==> src/rtl/can_reg_pkg.sv <==
// Shared definitions for the SJA1000-style (BasicCAN) command sequencer:
// register map, status bit positions, access select codes, the FSM state
// encoding and the access request record passed to the access issuer.
package can_reg_pkg;

  localparam logic [7:0] CR_ADDR   = 8'd0;
  localparam logic [7:0] CMR_ADDR  = 8'd1;
  localparam logic [7:0] SR_ADDR   = 8'd2;
  localparam logic [7:0] ACR_ADDR  = 8'd4;
  localparam logic [7:0] AMR_ADDR  = 8'd5;
  localparam logic [7:0] BTR0_ADDR = 8'd6;
  localparam logic [7:0] BTR1_ADDR = 8'd7;
  localparam logic [7:0] OCR_ADDR  = 8'd8;
  localparam logic [7:0] TXB_ADDR  = 8'd10;

  localparam int SR_TBS_BIT = 2;

  localparam logic [1:0] NO_SEL = 2'b00;
  localparam logic [1:0] WR_SEL = 2'b01;
  localparam logic [1:0] RD_SEL = 2'b10;

  typedef enum logic [2:0] {
    ST_INIT, ST_IDLE, ST_POLL, ST_TXBUF, ST_CMD, ST_DONE
  } state_t;

  typedef struct packed {
    logic [1:0] sel;
    logic [7:0] addr;
    logic [7:0] data;
  } acc_req_t;

  // Data bytes actually sent: none for remote frames, DLC 9..15 clamps to 8.
  function automatic logic [3:0] nbytes_of(input logic rtr, input logic [3:0] dlc);
    if (rtr) return 4'd0;
    return (dlc > 4'd8) ? 4'd8 : dlc;
  endfunction

endpackage

==> src/rtl/can_acc_issuer.sv <==
// Single-access issuer towards the CAN bus master.
// start/sel/addr/wdata : access request, taken when free
// req, req_sel/addr/data: one-cycle request pulse; sel/addr/data held for
//                         the ACC_GAP-cycle window, then cleared
// rd_addr/rd_data/rd_valid: read-back from the bus master
// free    : a new request may be taken this cycle
// done    : last cycle of the current access window
// rdata   : read data (valid with done on a matched read)
// timeout : read window ended without a matching read-back
module can_acc_issuer
  import can_reg_pkg::*;
#(
  parameter int ACC_GAP = 8
) (
  input  logic       clk,
  input  logic       rst,
  input  logic       start,
  input  logic [1:0] sel,
  input  logic [7:0] addr,
  input  logic [7:0] wdata,
  input  logic [7:0] rd_addr,
  input  logic [7:0] rd_data,
  input  logic       rd_valid,
  output logic       req,
  output logic [1:0] req_sel,
  output logic [7:0] req_addr,
  output logic [7:0] req_data,
  output logic       free,
  output logic       done,
  output logic [7:0] rdata,
  output logic       timeout
);

  localparam int CW = (ACC_GAP > 2) ? $clog2(ACC_GAP) : 1;
  localparam logic [CW-1:0] LAST = CW'(ACC_GAP - 1);

  logic          active;
  logic          is_rd;
  logic          matched;
  logic [CW-1:0] cnt;
  logic [7:0]    rbuf;
  logic          hit;

  assign done    = active && (cnt == LAST);
  // Back-to-back accesses: a new request may start in the closing cycle.
  assign free    = !active || done;
  assign hit     = active && is_rd && rd_valid && (rd_addr == req_addr);
  // A match landing in the closing cycle is forwarded straight through.
  assign rdata   = matched ? rbuf : rd_data;
  assign timeout = done && is_rd && !(matched || hit);

  always_ff @(posedge clk) begin
    if (rst) begin
      active   <= 1'b0;
      is_rd    <= 1'b0;
      matched  <= 1'b0;
      cnt      <= '0;
      rbuf     <= '0;
      req      <= 1'b0;
      req_sel  <= NO_SEL;
      req_addr <= '0;
      req_data <= '0;
    end else begin
      req <= 1'b0;
      if (hit && !matched) begin
        matched <= 1'b1;
        rbuf    <= rd_data;
      end
      if (start && free) begin
        active   <= 1'b1;
        cnt      <= '0;
        req      <= 1'b1;
        req_sel  <= sel;
        req_addr <= addr;
        req_data <= wdata;
        is_rd    <= (sel == RD_SEL);
        matched  <= 1'b0;
      end else if (done) begin
        active   <= 1'b0;
        is_rd    <= 1'b0;
        req_sel  <= NO_SEL;
        req_addr <= '0;
        req_data <= '0;
      end else if (active) begin
        cnt <= cnt + 1'b1;
      end
    end
  end

endmodule

==> src/rtl/can_tx_frame_ctrl.sv <==
// CAN TX frame command sequencer (BasicCAN mode).
// Programs the controller after reset, then for every frame accepted on the
// valid/ready port polls SR until TBS, writes the TX buffer and issues the
// transmit command through can_acc_issuer.
// Ports: sys_clk/sys_reset (sync, active high); i_tx_* frame in, o_tx_ready;
// o_can_* access request out, i_can_rd_* read-back in; o_init_done level;
// o_tx_done / o_err_timeout one-cycle pulses.
module can_tx_frame_ctrl
  import can_reg_pkg::*;
#(
  parameter int         ACC_GAP  = 8,
  parameter int         POLL_MAX = 255,
  parameter logic [7:0] ACR_VAL  = 8'h00,
  parameter logic [7:0] AMR_VAL  = 8'hFF,
  parameter logic [7:0] BTR0_VAL = 8'h00,
  parameter logic [7:0] BTR1_VAL = 8'h14,
  parameter logic [7:0] OCR_VAL  = 8'hDA
) (
  input  logic        sys_clk,
  input  logic        sys_reset,
  input  logic        i_tx_valid,
  output logic        o_tx_ready,
  input  logic [10:0] i_tx_id,
  input  logic        i_tx_rtr,
  input  logic [3:0]  i_tx_dlc,
  input  logic [63:0] i_tx_data,
  output logic [1:0]  o_can_wr_sel,
  output logic [7:0]  o_can_wr_addr,
  output logic [7:0]  o_can_data,
  output logic        o_can_data_valid,
  input  logic [7:0]  i_can_rd_addr,
  input  logic [7:0]  i_can_rd_data,
  input  logic        i_can_rd_valid,
  output logic        o_init_done,
  output logic        o_tx_done,
  output logic        o_err_timeout
);

  localparam logic [7:0] POLL_LAST = 8'(POLL_MAX - 1);

  state_t      state, state_n;
  logic [3:0]  idx, idx_n;
  logic [7:0]  poll_cnt, poll_n;
  logic        init_done_n, tx_done_n, err_n, cap;
  logic [10:0] f_id;
  logic        f_rtr;
  logic [3:0]  f_dlc, f_nbytes;
  logic [63:0] f_data;
  logic [3:0]  boff;
  acc_req_t    acc;
  logic        start, acc_free, acc_done, acc_timeout;
  logic [7:0]  acc_rdata;

  assign o_tx_ready = (state == ST_IDLE) && o_init_done;

  always_ff @(posedge sys_clk) begin
    if (sys_reset) begin
      state         <= ST_INIT;
      idx           <= '0;
      poll_cnt      <= '0;
      o_init_done   <= 1'b0;
      o_tx_done     <= 1'b0;
      o_err_timeout <= 1'b0;
      f_id          <= '0;
      f_rtr         <= 1'b0;
      f_dlc         <= '0;
      f_nbytes      <= '0;
      f_data        <= '0;
    end else begin
      state         <= state_n;
      idx           <= idx_n;
      poll_cnt      <= poll_n;
      o_init_done   <= init_done_n;
      o_tx_done     <= tx_done_n;
      o_err_timeout <= err_n;
      if (cap) begin
        f_id     <= i_tx_id;
        f_rtr    <= i_tx_rtr;
        f_dlc    <= i_tx_dlc;
        f_nbytes <= nbytes_of(i_tx_rtr, i_tx_dlc);
        f_data   <= i_tx_data;
      end
    end
  end

  always_comb begin
    state_n     = state;
    idx_n       = idx;
    poll_n      = poll_cnt;
    init_done_n = o_init_done;
    tx_done_n   = 1'b0;
    err_n       = 1'b0;
    cap         = 1'b0;
    case (state)
      ST_INIT: if (acc_done) begin
        if (idx == 4'd6) begin
          state_n     = ST_IDLE;
          idx_n       = '0;
          init_done_n = 1'b1;
        end else begin
          idx_n = idx + 4'd1;
        end
      end
      ST_IDLE: if (i_tx_valid && o_tx_ready) begin
        cap     = 1'b1;
        state_n = ST_POLL;
        poll_n  = '0;
        idx_n   = '0;
      end
      ST_POLL: if (acc_done) begin
        if (acc_timeout) begin
          err_n   = 1'b1;
          state_n = ST_IDLE;
        end else if (acc_rdata[SR_TBS_BIT]) begin
          state_n = ST_TXBUF;
          idx_n   = '0;
        end else if (poll_cnt == POLL_LAST) begin
          err_n   = 1'b1;
          state_n = ST_IDLE;
        end else begin
          poll_n = poll_cnt + 8'd1;
        end
      end
      // idx 0/1 are the two ID bytes, idx 2+k is data byte k.
      ST_TXBUF: if (acc_done) begin
        if (idx == 4'd1 + f_nbytes) state_n = ST_CMD;
        else                        idx_n   = idx + 4'd1;
      end
      ST_CMD: if (acc_done) begin
        state_n   = ST_DONE;
        tx_done_n = 1'b1;
      end
      ST_DONE: state_n = ST_IDLE;
      default: state_n = ST_INIT;
    endcase

    // The request is built from the next state so a following access can
    // launch in the closing cycle of the current window.
    boff = idx_n - 4'd2;
    acc  = '{sel: WR_SEL, addr: CR_ADDR, data: 8'h00};
    case (state_n)
      ST_INIT: case (idx_n)
        4'd0:    acc = '{sel: WR_SEL, addr: CR_ADDR,   data: 8'h01};
        4'd1:    acc = '{sel: WR_SEL, addr: ACR_ADDR,  data: ACR_VAL};
        4'd2:    acc = '{sel: WR_SEL, addr: AMR_ADDR,  data: AMR_VAL};
        4'd3:    acc = '{sel: WR_SEL, addr: BTR0_ADDR, data: BTR0_VAL};
        4'd4:    acc = '{sel: WR_SEL, addr: BTR1_ADDR, data: BTR1_VAL};
        4'd5:    acc = '{sel: WR_SEL, addr: OCR_ADDR,  data: OCR_VAL};
        default: acc = '{sel: WR_SEL, addr: CR_ADDR,   data: 8'h00};
      endcase
      ST_POLL:  acc = '{sel: RD_SEL, addr: SR_ADDR, data: 8'h00};
      ST_TXBUF: begin
        acc.sel  = WR_SEL;
        acc.addr = TXB_ADDR + {4'b0000, idx_n};
        if (idx_n == 4'd0)      acc.data = f_id[10:3];
        else if (idx_n == 4'd1) acc.data = {f_id[2:0], f_rtr, f_dlc};
        else                    acc.data = f_data[{boff[2:0], 3'b000} +: 8];
      end
      ST_CMD:   acc = '{sel: WR_SEL, addr: CMR_ADDR, data: 8'h01};
      default:  acc = '{sel: WR_SEL, addr: CR_ADDR, data: 8'h00};
    endcase
    start = acc_free && (state_n inside {ST_INIT, ST_POLL, ST_TXBUF, ST_CMD});
  end

  can_acc_issuer #(.ACC_GAP(ACC_GAP)) u_issuer (
    .clk      (sys_clk),
    .rst      (sys_reset),
    .start    (start),
    .sel      (acc.sel),
    .addr     (acc.addr),
    .wdata    (acc.data),
    .rd_addr  (i_can_rd_addr),
    .rd_data  (i_can_rd_data),
    .rd_valid (i_can_rd_valid),
    .req      (o_can_data_valid),
    .req_sel  (o_can_wr_sel),
    .req_addr (o_can_wr_addr),
    .req_data (o_can_data),
    .free     (acc_free),
    .done     (acc_done),
    .rdata    (acc_rdata),
    .timeout  (acc_timeout)
  );

endmodule

==> config.mk <==
export PLATFORM = ihp-sg13g2
export DESIGN_NAME = can_tx_frame_ctrl
export DESIGN_NICKNAME = d
export VERILOG_FILES = /design/src/rtl/can_reg_pkg.sv /design/src/rtl/can_acc_issuer.sv /design/src/rtl/can_tx_frame_ctrl.sv
export SDC_FILE = /design/constraint.sdc
export NUM_CORES = 1
export LEC_CHECK = 0
export BUFFER_PORTS_ARGS = -buffer_cell sg13g2_buf_4
export CAP_MARGIN = 20
export CORE_ASPECT_RATIO = 1.75
export CORE_UTILIZATION = 50
export DETAILED_ROUTE_END_ITERATION = 10
export PLACE_DENSITY = 0.77
export SLEW_MARGIN = 40
export SYNTH_ARGS = -nofsm -noshare
export SYNTH_HDL_FRONTEND = slang
export SYNTH_SLANG_ARGS = --single-unit
==> constraint.sdc <==
create_clock -name sys_clk -period 3.6 [get_ports sys_clk]
set_input_delay 0.72 -clock sys_clk [delete_from_list [all_inputs] [get_ports sys_clk]]
set_output_delay 0.72 -clock sys_clk [all_outputs]
set_load 0.01 [all_outputs]
Yosys cells after proc, flatten, opt, wreduce, memory -nomap -nowiden
Index checks and enable logic that the tools add are counted.
{"block": "totals", "register_bits": 130, "in_bits": 100}
{"block": "classes", "add_sub_neg": 6, "order_cmp": 1, "eq_ne": 24, "n_shift": 1, "n_mux": 52, "n_bitwise": 3, "reduce_logical": 28}
{"operator": "2-to-1 mux 8 bit", "count": 10}
{"operator": "case mux 12 bit (6 select lines)", "count": 1}
{"operator": "case mux 18 bit (4 select lines)", "count": 1}
{"operator": "variable part select 64 x 7 -> 8 bit", "count": 1}
{"operator": "2-to-1 mux 4 bit", "count": 11}
{"operator": "2-to-1 mux 3 bit", "count": 11}
{"operator": "case mux 3 bit (6 select lines)", "count": 1}
{"operator": "case mux 4 bit (4 select lines)", "count": 1}
{"operator": "case mux 8 bit (2 select lines)", "count": 1}
{"operator": "2-to-1 mux 1 bit", "count": 13}
{"operator": "equality test 3 x 2 -> 1 bit, second input constant", "count": 4}
{"operator": "equality test 3 bit, second input constant", "count": 4}
{"operator": "equality test 4 x 3 -> 1 bit, second input constant", "count": 3}
{"operator": "logical AND 1 bit", "count": 11}
{"operator": "adder 8 x 1 -> 8 bit, second input constant", "count": 1}
{"operator": "equality test 4 x 2 -> 1 bit, second input constant", "count": 2}
{"operator": "equality test 8 bit", "count": 1}
{"operator": "equality test 8 bit, second input constant", "count": 1}
{"operator": "logical NOT 3 bit", "count": 2}
{"operator": "!= test 2 bit, second input constant", "count": 3}
{"operator": "AND reduction 6 bit", "count": 1}
{"operator": "adder 4 x 4 -> 5 bit, first input constant", "count": 1}
{"operator": "adder 1 x 4 -> 4 bit, first input constant", "count": 1}
{"operator": "adder 4 x 1 -> 4 bit, second input constant", "count": 1}
{"operator": "other kinds (19)", "count": 28}

Longest topological paths before layout
Gate-level depths: netlist (run 1).
{"block": "depth", "depth_word": 16, "depth_mapped": 15, "depth_no_buf": 10}

Modules after synthesis
A second synthesis (run 1) with hierarchy kept.
{"block": "unflattened", "cells_unflattened": 878, "area_unflattened_um2": 13689.2}
{"module": "can_tx_frame_ctrl", "n_inst": 1, "cells_per_inst": 698, "area_per_inst_um2": 10633.8, "seq_area_each_um2": 4996.9}
{"module": "can_acc_issuer", "n_inst": 1, "cells_per_inst": 180, "area_per_inst_um2": 3055.4, "seq_area_each_um2": 1616.6}

Worst setup path before layout (run 1)
No wires, ideal clock.
{"block": "synth_path", "path_type": "input port to flip-flop", "startpoint": "input i_can_rd_addr[3]", "endpoint": "register u_issuer.req_data[6]", "setup_time_ps": 138, "arrival_time_ps": 2210, "required_time_ps": 3462, "path_slack_ps": 1251, "path_stages": 11, "n_path_buf": 1, "cell_sequence": "xor2_1 -> nor3_1 -> nand4_1 -> buf_2 -> a21o_1 -> nor3_2 -> mux2_2 -> mux2_1 -> o21ai_1 -> nor3_1 -> a221oi_1"}
{"block": "synth_between", "elab_chain_len": 14}
{"element": "start: declaration", "line_no": "can_tx_frame_ctrl.sv:31", "rtl": "input logic [7:0] i_can_rd_addr,"}
{"element": "equality test 8 bit (*)", "line_no": "can_acc_issuer.sv:47", "rtl": "assign hit = active && is_rd && rd_valid && (rd_addr == req_addr);"}
{"element": "logical AND 1 bit (*)", "line_no": "can_acc_issuer.sv:47"}
{"element": "logical OR 1 bit (*)", "line_no": "can_acc_issuer.sv:50", "rtl": "assign timeout = done && is_rd && !(matched || hit);"}
{"element": "logical NOT 1 bit (*)", "line_no": "can_acc_issuer.sv:50"}
{"element": "logical AND 1 bit (*)", "line_no": "can_acc_issuer.sv:50"}
{"element": "2-to-1 mux 4 bit", "line_no": "can_tx_frame_ctrl.sv:111", "rtl": "if (acc_timeout) begin"}
{"element": "2-to-1 mux 4 bit", "line_no": "can_tx_frame_ctrl.sv:110", "rtl": "ST_POLL: if (acc_done) begin"}
{"element": "case mux 4 bit (4 select lines)", "line_no": "can_tx_frame_ctrl.sv:94", "rtl": "case (state)"}
{"element": "subtractor 3 x 2 -> 3 bit", "line_no": "can_tx_frame_ctrl.sv:139", "rtl": "boff = idx_n - 4'd2;"}
{"element": "variable part select 64 x 7 -> 8 bit", "line_no": "can_tx_frame_ctrl.sv:157", "rtl": "else acc.data = f_data[{boff[2:0], 3'b000} +: 8];"}
{"element": "2-to-1 mux 8 bit", "line_no": "can_tx_frame_ctrl.sv:156", "rtl": "else if (idx_n == 4'd1) acc.data = {f_id[2:0], f_rtr, f_dlc};"}
{"element": "2-to-1 mux 8 bit", "line_no": "can_tx_frame_ctrl.sv:155", "rtl": "if (idx_n == 4'd0) acc.data = f_id[10:3];"}
{"element": "case mux 18 bit (4 select lines)", "line_no": "can_tx_frame_ctrl.sv:141", "rtl": "case (state_n)"}
{"element": "2-to-1 mux 8 bit", "line_no": "can_acc_issuer.sv:69", "rtl": "if (start && free) begin"}
{"element": "end signal: assignment", "line_no": "can_acc_issuer.sv:75", "rtl": "req_data <= wdata;"}
{"element": "end: declaration", "line_no": "can_acc_issuer.sv:27", "rtl": "output logic [7:0] req_data,"}
Every way passes the cells marked *; elsewhere a longest branch is shown, timed or not.
A chain may end at the register's enable or synchronous reset.

Worst setup path in the final report (run 1)
{"block": "layout_path", "startpoint": "input i_can_rd_addr[4]", "endpoint": "register u_issuer.req_data[0]"}
Same word-level chain as after synthesis.

==> results of run 1 <==
[worst min path at each step]
| stage | to | slack (ps) |
|---|---|---|
| global route | f_data[48] | 310 |
| global placement | f_rtr | 290 |
| floorplan | f_data[28] | 280 |
| detailed placement | f_data[28] | 290 |
| finish | f_data[48] | 300 |
| CTS | f_data[28] | 300 |
[per-stage QoR]
step           power (mW)  worst slack (ps)  std cells   util  instance area (µm²)
6_report             3.86               994       1155  0.656                16900
5_1_grt              3.96               887       1155  0.656                16900
4_1_cts              3.87              1060       1155  0.656                16900
3_5_place_dp         2.03               677       1102  0.597                15400
3_3_place_gp         2.03               787       1102  0.597                15400
2_1_floorplan        1.95              1250        989      -                14000
[final cells by class]
cell class | instances | area, µm² | area share
sequential | 124 | 6070 | 0.359
clock inverter | 4 | 21.8 | 0.00129
tie | 127 | 922 | 0.0545
clock buffer | 49 | 1500 | 0.0889
timing repair buffer | 185 | 2160 | 0.127
multi-input combinational | 650 | 6160 | 0.364
inverter | 16 | 87.1 | 0.00515
[cell usage in the layout, fill, tap and decap left out, drive strengths merged, types with 8 or more instances in the layout]
cell / count
dfrbpq: 124
nor2b: 10
a22oi: 15
a221oi: 18
nor4: 8
a21oi: 124
o21ai: 32
nand3: 19
nand2b: 19
and2: 20
mux2: 20
nor3: 21
nand2: 214
inv: 20
xnor2: 11
nand4: 13
a21o: 13
tiehi: 124
buf: 234
nor2: 54
[routing by layer]
metal / up-vias / global-route usage / routed length (µm)
Metal5: - / 0 / 0
Metal1: 3516 / - / -
Metal4: 0 / 0.00562 / 2090
Metal3: 262 / 0.134 / 11000
Metal2: 3051 / 0.271 / 15700
[flip-flops by register name, indices dropped and copies added (netlist names), 3 cells and up]
name / count
f_nbytes: 4
f_dlc: 4
state: 3
f_data: 64
poll_cnt: 8
u_issuer.cnt: 3
u_issuer.req_addr: 5
idx: 4
f_id: 11
u_issuer.req_data: 8
[kinds of logic after synthesis]
family                    count (synthesis)
muxes                                    23
xor gates and xnor gates                 18
other                                     2
AOI/OAI and AO/OA                       202
and+or+nand+nor                         407
buffers and inverters                    88
DFF                                     124
[power by group through the flow]
stage | logic (mW) | clock network [mW] | registers [mW]
floorplan | 0.0569 | 0 | 1.90
global placement | 0.130 | 0 | 1.90
detailed placement | 0.131 | 0 | 1.90
CTS | 0.132 | 1.86 | 1.88
global route | 0.147 | 1.93 | 1.88
finish | 0.135 | 1.84 | 1.88
[critical path: stages]
cell      delay, ps
buf_4            60
xor2_1          100
nor3_1          160
nand4_1         350
a21oi_2         170
nand2_1         130
a221oi_1        370
buf_1           220
buf_1           180
mux4_1          150
nand3_1          80
a221oi_1        150
==> key figures, run 1 <==
Outcome
  • Status: finished with violations
  • Failing checks: fanout limit

Layout
  • ANT cells: 0
  • Nets: 1253
  • Layout cell share with drive strength beyond 1: 0.151
  • Area delta synth->final: 29.3%
  • Fillcell total: around 1300

Drt
  • Drt pass-1 iters: 5
  • WL/cell: around 25 µm
  • Post-Route WL: 28.8 mm
  • DR vias/cell: about 5.9
  • Routed vias: 6829
  • Routed Antenna Nets: 0
  • DR DRC count: 0
  • Initial DRC Count: between 600 and 700

Floorplan
  • Die W: around 160 µm
  • Core ar.: around 26000 µm²
  • Die Ht: 249 µm
  • Die area: roughly 39000 µm²
  • N_taps: 0
  • I/O pin count: between 100 and 150
  • Site Rows: 56
  • Starting density of the core: 0.507

Setup path
  • Setup crit start: i_can_rd_addr[4]
  • R2r endpoint: u_issuer.req_data[5]
  • R2R Setup Slk: roughly 1000 ps
  • Worst EP required: 3830 ps
  • Critical-path maximum fanout: 6
  • Setup Crit Path Kind: in -> reg
  • Startpoint class of the critical path: primary input
  • Critical path arrival: 2830 ps
  • Critical R2R Launch: idx[0]
  • Critical Path Sink: u_issuer.req_data[0]
  • Crit. End Element: flip-flop
  • Reg2reg path depth: 13

Yosys
  • XOR/XNOR share of the synthesized area: 0.0200
  • Most frequent cell after synthesis: nand2_1
  • Synth warn: 1
  • Cell Area, Synth: ~13000 µm²
  • Most area-hungry cell type in the Yosys netlist: dfrbpq_1
  • Main combinational cell family by area after synthesis: simple AND/OR/NAND/NOR gates
  • Top cells by area, synth: dfrbpq_1 (46%), nand2_1 (12%), a21oi_1 (8.4%)
  • Syn_area_per_cell: approximately 15 µm²
  • Commonest cells in the netlist: nand2_1 (214), dfrbpq_1 (124), a21oi_1 (121), nor2_1 (52), buf_1 (47)
  • Seq/Total Area, Yosys: 0.464
  • Synth top area share: 0.464
  • Register bit total from synthesis: approximately 120
  • Multiplexer share of the synthesized area: 0.0367
  • Ys flop type: dfrbpq_1
  • Simple-gate portion of the synthesized area: 0.259
  • Cell count after synthesis: roughly 860
  • Area fraction in compound gates after synthesis: 0.154
  • Synth unique cells: 39

CTS
  • Hold buffers post-CTS: 0
  • CTS Buf Count: 49
  • Clock transition at path regs: roughly 20 ps
  • H-tree depth: 5
  • CTS root buf: buf_8
  • CTS tree: built
  • CTS Buffer Depth: 3
  • CTS sink cnt: ~120
  • Clock Latency Late Sink: around 370 ps
  • Post-CTS sizing: 0
  • Post-CTS setup buffers: 0

Timing
  • Fmax: around 380 MHz
  • Setup violators final: 0
  • Pins over their fanout limit: 1
  • Final Hold Vio Count: 0
  • Rel. slew slack: 0.755
  • Hold Slack: about 300 ps
  • Period Utilization, post-route: 0.724
  • Max Clock Skew: 13.8 ps
  • Crit path time final: 2610 ps
  • Setup TNS: 0 ps
  • Fin. max-slew vios: 0
  • Worst-Margin Slew: ~620 ps
  • RSZ-0062 raised after global routing: false

Placed design
  • PortBufs: ~110
  • Post-DP HPWL: about 23 mm
  • GP Congestion: 0.514

Pwr
  • Clock power frac: 0.477
  • Leakage: between 600 and 700 nW
  • P_sw: about 600 µW
  • Worst vdd ir: around 11 mV
  • Flop pwr share: 0.488
  • Internal power: ~3.3 mW
  • Comb pwr share: 0.035
  • PwrDens: 228 nW/µm²
  • Switching power share of the total: 0.154

Global routing
  • Total grt overflow: 0
  • GRT Total Usage: 0.0992
  • First-pass GRT wire length: about 44 mm
  • Vias in the first global route: around 6500
  • Largest net degree at the start of global routing: 17
  • Initial antenna violation count: 0

Worst hold path
  • Worst hold-check path type: reg -> reg
  • Hold Crit Depth: 2
  • Hold Path Origin: f_data[48]

Run
  • Max cap viols: 0
No activity file was read; power rests on OpenSTA's default activity.
==> run 2: changes to the inputs <==
PLACE_DENSITY = 0.8   (was 0.77)
clock period = 2.3 ns   (was 3.6 ns; I/O delays follow)
==> run 2 against run 1 <==
The run still ends with fanout limit unresolved. Die area unchanged. Cell count up 4.2%. Critical path depth up 1. Utilization up 1.9 points. Worst hold slack worse by 33 ps. Combinational power up 64%. Total power up 57%. Non-clock buffer count up 48. Global-route usage up 0.56 points. Setup slack worse by 940 ps. Critical path type is now reg -> reg. Largest power group unchanged.
==> key figures, run 2 (synthesis gave the netlist of run 1 again) <==
Global routing
  • GRT Total Usage: 0.105 (+0.00563)
  • Initial antenna violation count: 0 (unchanged)
  • Largest net degree at the start of global routing: 17 (unchanged)
  • Vias in the first global route: 7013 (+7.1%)
  • First-pass GRT wire length: 46.7 mm (+5.8%)
  • Total grt overflow: 0 (unchanged)

Setup path
  • Setup crit start: u_issuer.cnt[1]
  • Critical Path Sink: u_issuer.req_data[3]
  • Critical R2R Launch: u_issuer.cnt[1]
  • Setup Crit Path Kind: reg -> reg
  • Critical path's top delay family: compound AO/OA/AOI/OAI gates
  • Crit. End Element: flip-flop
  • Crit path cell chain: buf_1, and4_2, nand2b_2, a21o_1, a21o_1, a22oi_1, buf_2, buf_1, nand2_1, mux2_1, a221oi_1, o21ai_1, a221oi_1
  • CP Depth: 13 (+1)
  • CP max stage cell: and4_2
  • Worst EP required: 2530 ps (-1300 ps)
  • Critical path arrival: 2480 ps (-350 ps)
  • R2R Setup Slk: 50 ps (-990 ps)
  • Max incr delay on CP: 270 ps (-100 ps)
  • Reg2reg path depth: 13 (unchanged)
  • Critical-path maximum fanout: 6 (unchanged)
  • Startpoint class of the critical path: flip-flop
  • Buf/Inv on CP: 3 (unchanged)
  • R2r endpoint: u_issuer.req_data[3]

CTS
  • Clock transition at path regs: 20 ps (about the same)
  • Clock Latency Late Sink: 370 ps (about the same)
  • H-tree depth: 5 (unchanged)
  • CTS tree: built
  • CTS sink cnt: 124 (unchanged)
  • CTS Buffer Depth: 3 (unchanged)
  • CTS Buf Count: 49 (unchanged)
  • CTS root buf: buf_8

Drt
  • Initial DRC Count: 629 (-0.94%)
  • Routed vias: 7164 (+4.9%)
  • Routed Antenna Nets: 0 (unchanged)
  • Drt pass-1 iters: 5 (unchanged)
  • DR DRC count: 0 (unchanged)
  • WL/cell: 25.2 µm (+1.1%)
  • DR vias/cell: 5.96 (+0.72%)
  • Post-Route WL: 30.3 mm (+5.3%)

Placed design
  • GP Congestion: 0.537 (+4.6%)
  • PortBufs: 112 (unchanged)
  • DP Area: 15800 µm² (+2.9%)
  • Post-DP HPWL: 23.9 mm (+4.1%)
  • Placed instance count: 1145 (+3.9%)
  • Dpl ws: -31.9 ps (-709 ps)

Layout
  • Layout cell share with drive strength beyond 1: 0.167 (+0.0164)
  • Largest register FFs: 64 (unchanged)
  • Most common cell after layout, fill and taps aside: nand2_1
  • Final Cell Area: 17400 µm² (+2.9%)
  • Top reg by flops: f_data
  • Most frequent cells in the layout: nand2_1 (214), dfrbpq_1 (124), tiehi (124), a21oi_1 (121), buf_4 (115)
  • Area delta synth->final: 33.1%
  • Fillcell total: 1294 (-1.1%)
  • Finished Core Util: 0.675 (+0.0192)
  • ANT cells: 0 (unchanged)
  • Non-Filler Instances: 1203 (+4.2%)
  • Storage element area: 6070 µm² (unchanged)
  • Largest registers: f_data x64, f_id x11
  • Multi-input logic area: 6170 µm² (+0.21%)
  • Nets: 1301 (+3.8%)

Timing
  • Final Hold Vio Count: 0 (unchanged)
  • Fin. max-slew vios: 0 (unchanged)
  • Pins over their fanout limit: 1 (unchanged)
  • Rel. slew slack: 0.862 (+0.107)
  • Period Utilization, post-route: 0.979
  • Max Clock Skew: 12.0 ps (-1.82 ps)
  • Crit path time final: about 2300 ps
  • Fmax: between 400 and 500 MHz
  • Hold Slack: 263 ps (-32.8 ps)
  • Worst-Margin Slew: 346 ps (-269 ps)
  • Setup TNS: 0 ps (unchanged)
  • RSZ-0062 raised after global routing: true
  • Worst setup margin: 49.4 ps (-944 ps)
  • Setup violators final: 0 (unchanged)

Pwr
  • Total power: 6.06 mW (+57%)
  • Worst vdd ir: 7.43 mV (-32%)
  • Leakage: 633 nW (-3.6%)
  • PwrDens: 348 nW/µm² (+52%)

Floorplan
  • Core ar.: 25800 µm² (unchanged)
  • Die W: 157 µm (unchanged)
  • Die area: 39200 µm² (unchanged)
  • Site Rows: 56 (unchanged)
  • Starting density of the core: 0.507 (unchanged)
  • N_taps: 0 (unchanged)
  • Die Ht: 249 µm (unchanged)
  • I/O pin count: 123 (unchanged)

Outcome
  • Status: finished with violations
  • Failing checks: fanout limit

Worst hold path
  • Worst hold-check path type: in -> reg

Run
  • Max cap viols: 0 (unchanged)
[run 2: changes by cell type in the layout (fill, tap and decap cells not counted)]
cell    before  now
and4_1       7    6
and4_2       0    1
buf_1       73   96
buf_2        0   17
buf_4      112  115
buf_8       33   38
nor4_1       7    6
nor4_2       1    2
[run 2: final cells by class]
class,count,area share
inverters,16,0.00500
repair buffers,233,0.151
clock inverters,4,0.00125
flip-flops and latches,124,0.349
tie cells,127,0.0529
clock buffers,49,0.0864
multi-input cells,650,0.354
[run 2: routing by layer]
layer   routed length (µm)  part of all wire  up-vias  global-route usage
Metal3               11400              0.38      332               0.139
Metal4                2570             0.085        4             0.00844
Metal1                   -                 -     3622                   -
Metal2               16400              0.54     3206               0.287
Metal5                  14           0.00046        -                   0
[run 2: worst register-to-register path: cells and delay by family (launching register included)]
| kind | cells | stage delay [ps] |
|---|---|---|
| AOI/OAI and AO/OA | 6 | 960 |
| buffers and inverters | 3 | 400 |
| and+or+nand+nor | 3 | 420 |
| muxes | 1 | 120 |
| DFF | 1 | 190 |
[run 2: how the worst min path moves through the flow]
stage             startpoint         end  slack [ps]  cells after the start
2_1_floorplan     f_data[28]  f_data[28]         280                      2
3_3_place_gp      f_data[35]  f_data[35]         290                      2
3_5_place_dp         f_id[4]     f_id[4]         290                      2
4_1_cts           i_tx_id[4]     f_id[4]         230                      3
5_1_grt           i_tx_id[7]     f_id[7]         230                      3
6_report       i_tx_data[32]  f_data[32]         260                      3
[run 2: power breakdown]
group	internal, mW	total (mW)	switching (mW)
combinational	0.116	0.222	0.106
sequential	2.94	2.95	0.00904
clock	2.06	2.89	0.826
total	5.12	6.06	0.941
[run 2: what timing repair did]
item                       in CTS  in global routing
setup buffers                   0                  5
resized for setup               0                  3
setup endpoints to repair       0                 10
hold buffers                    0                  0
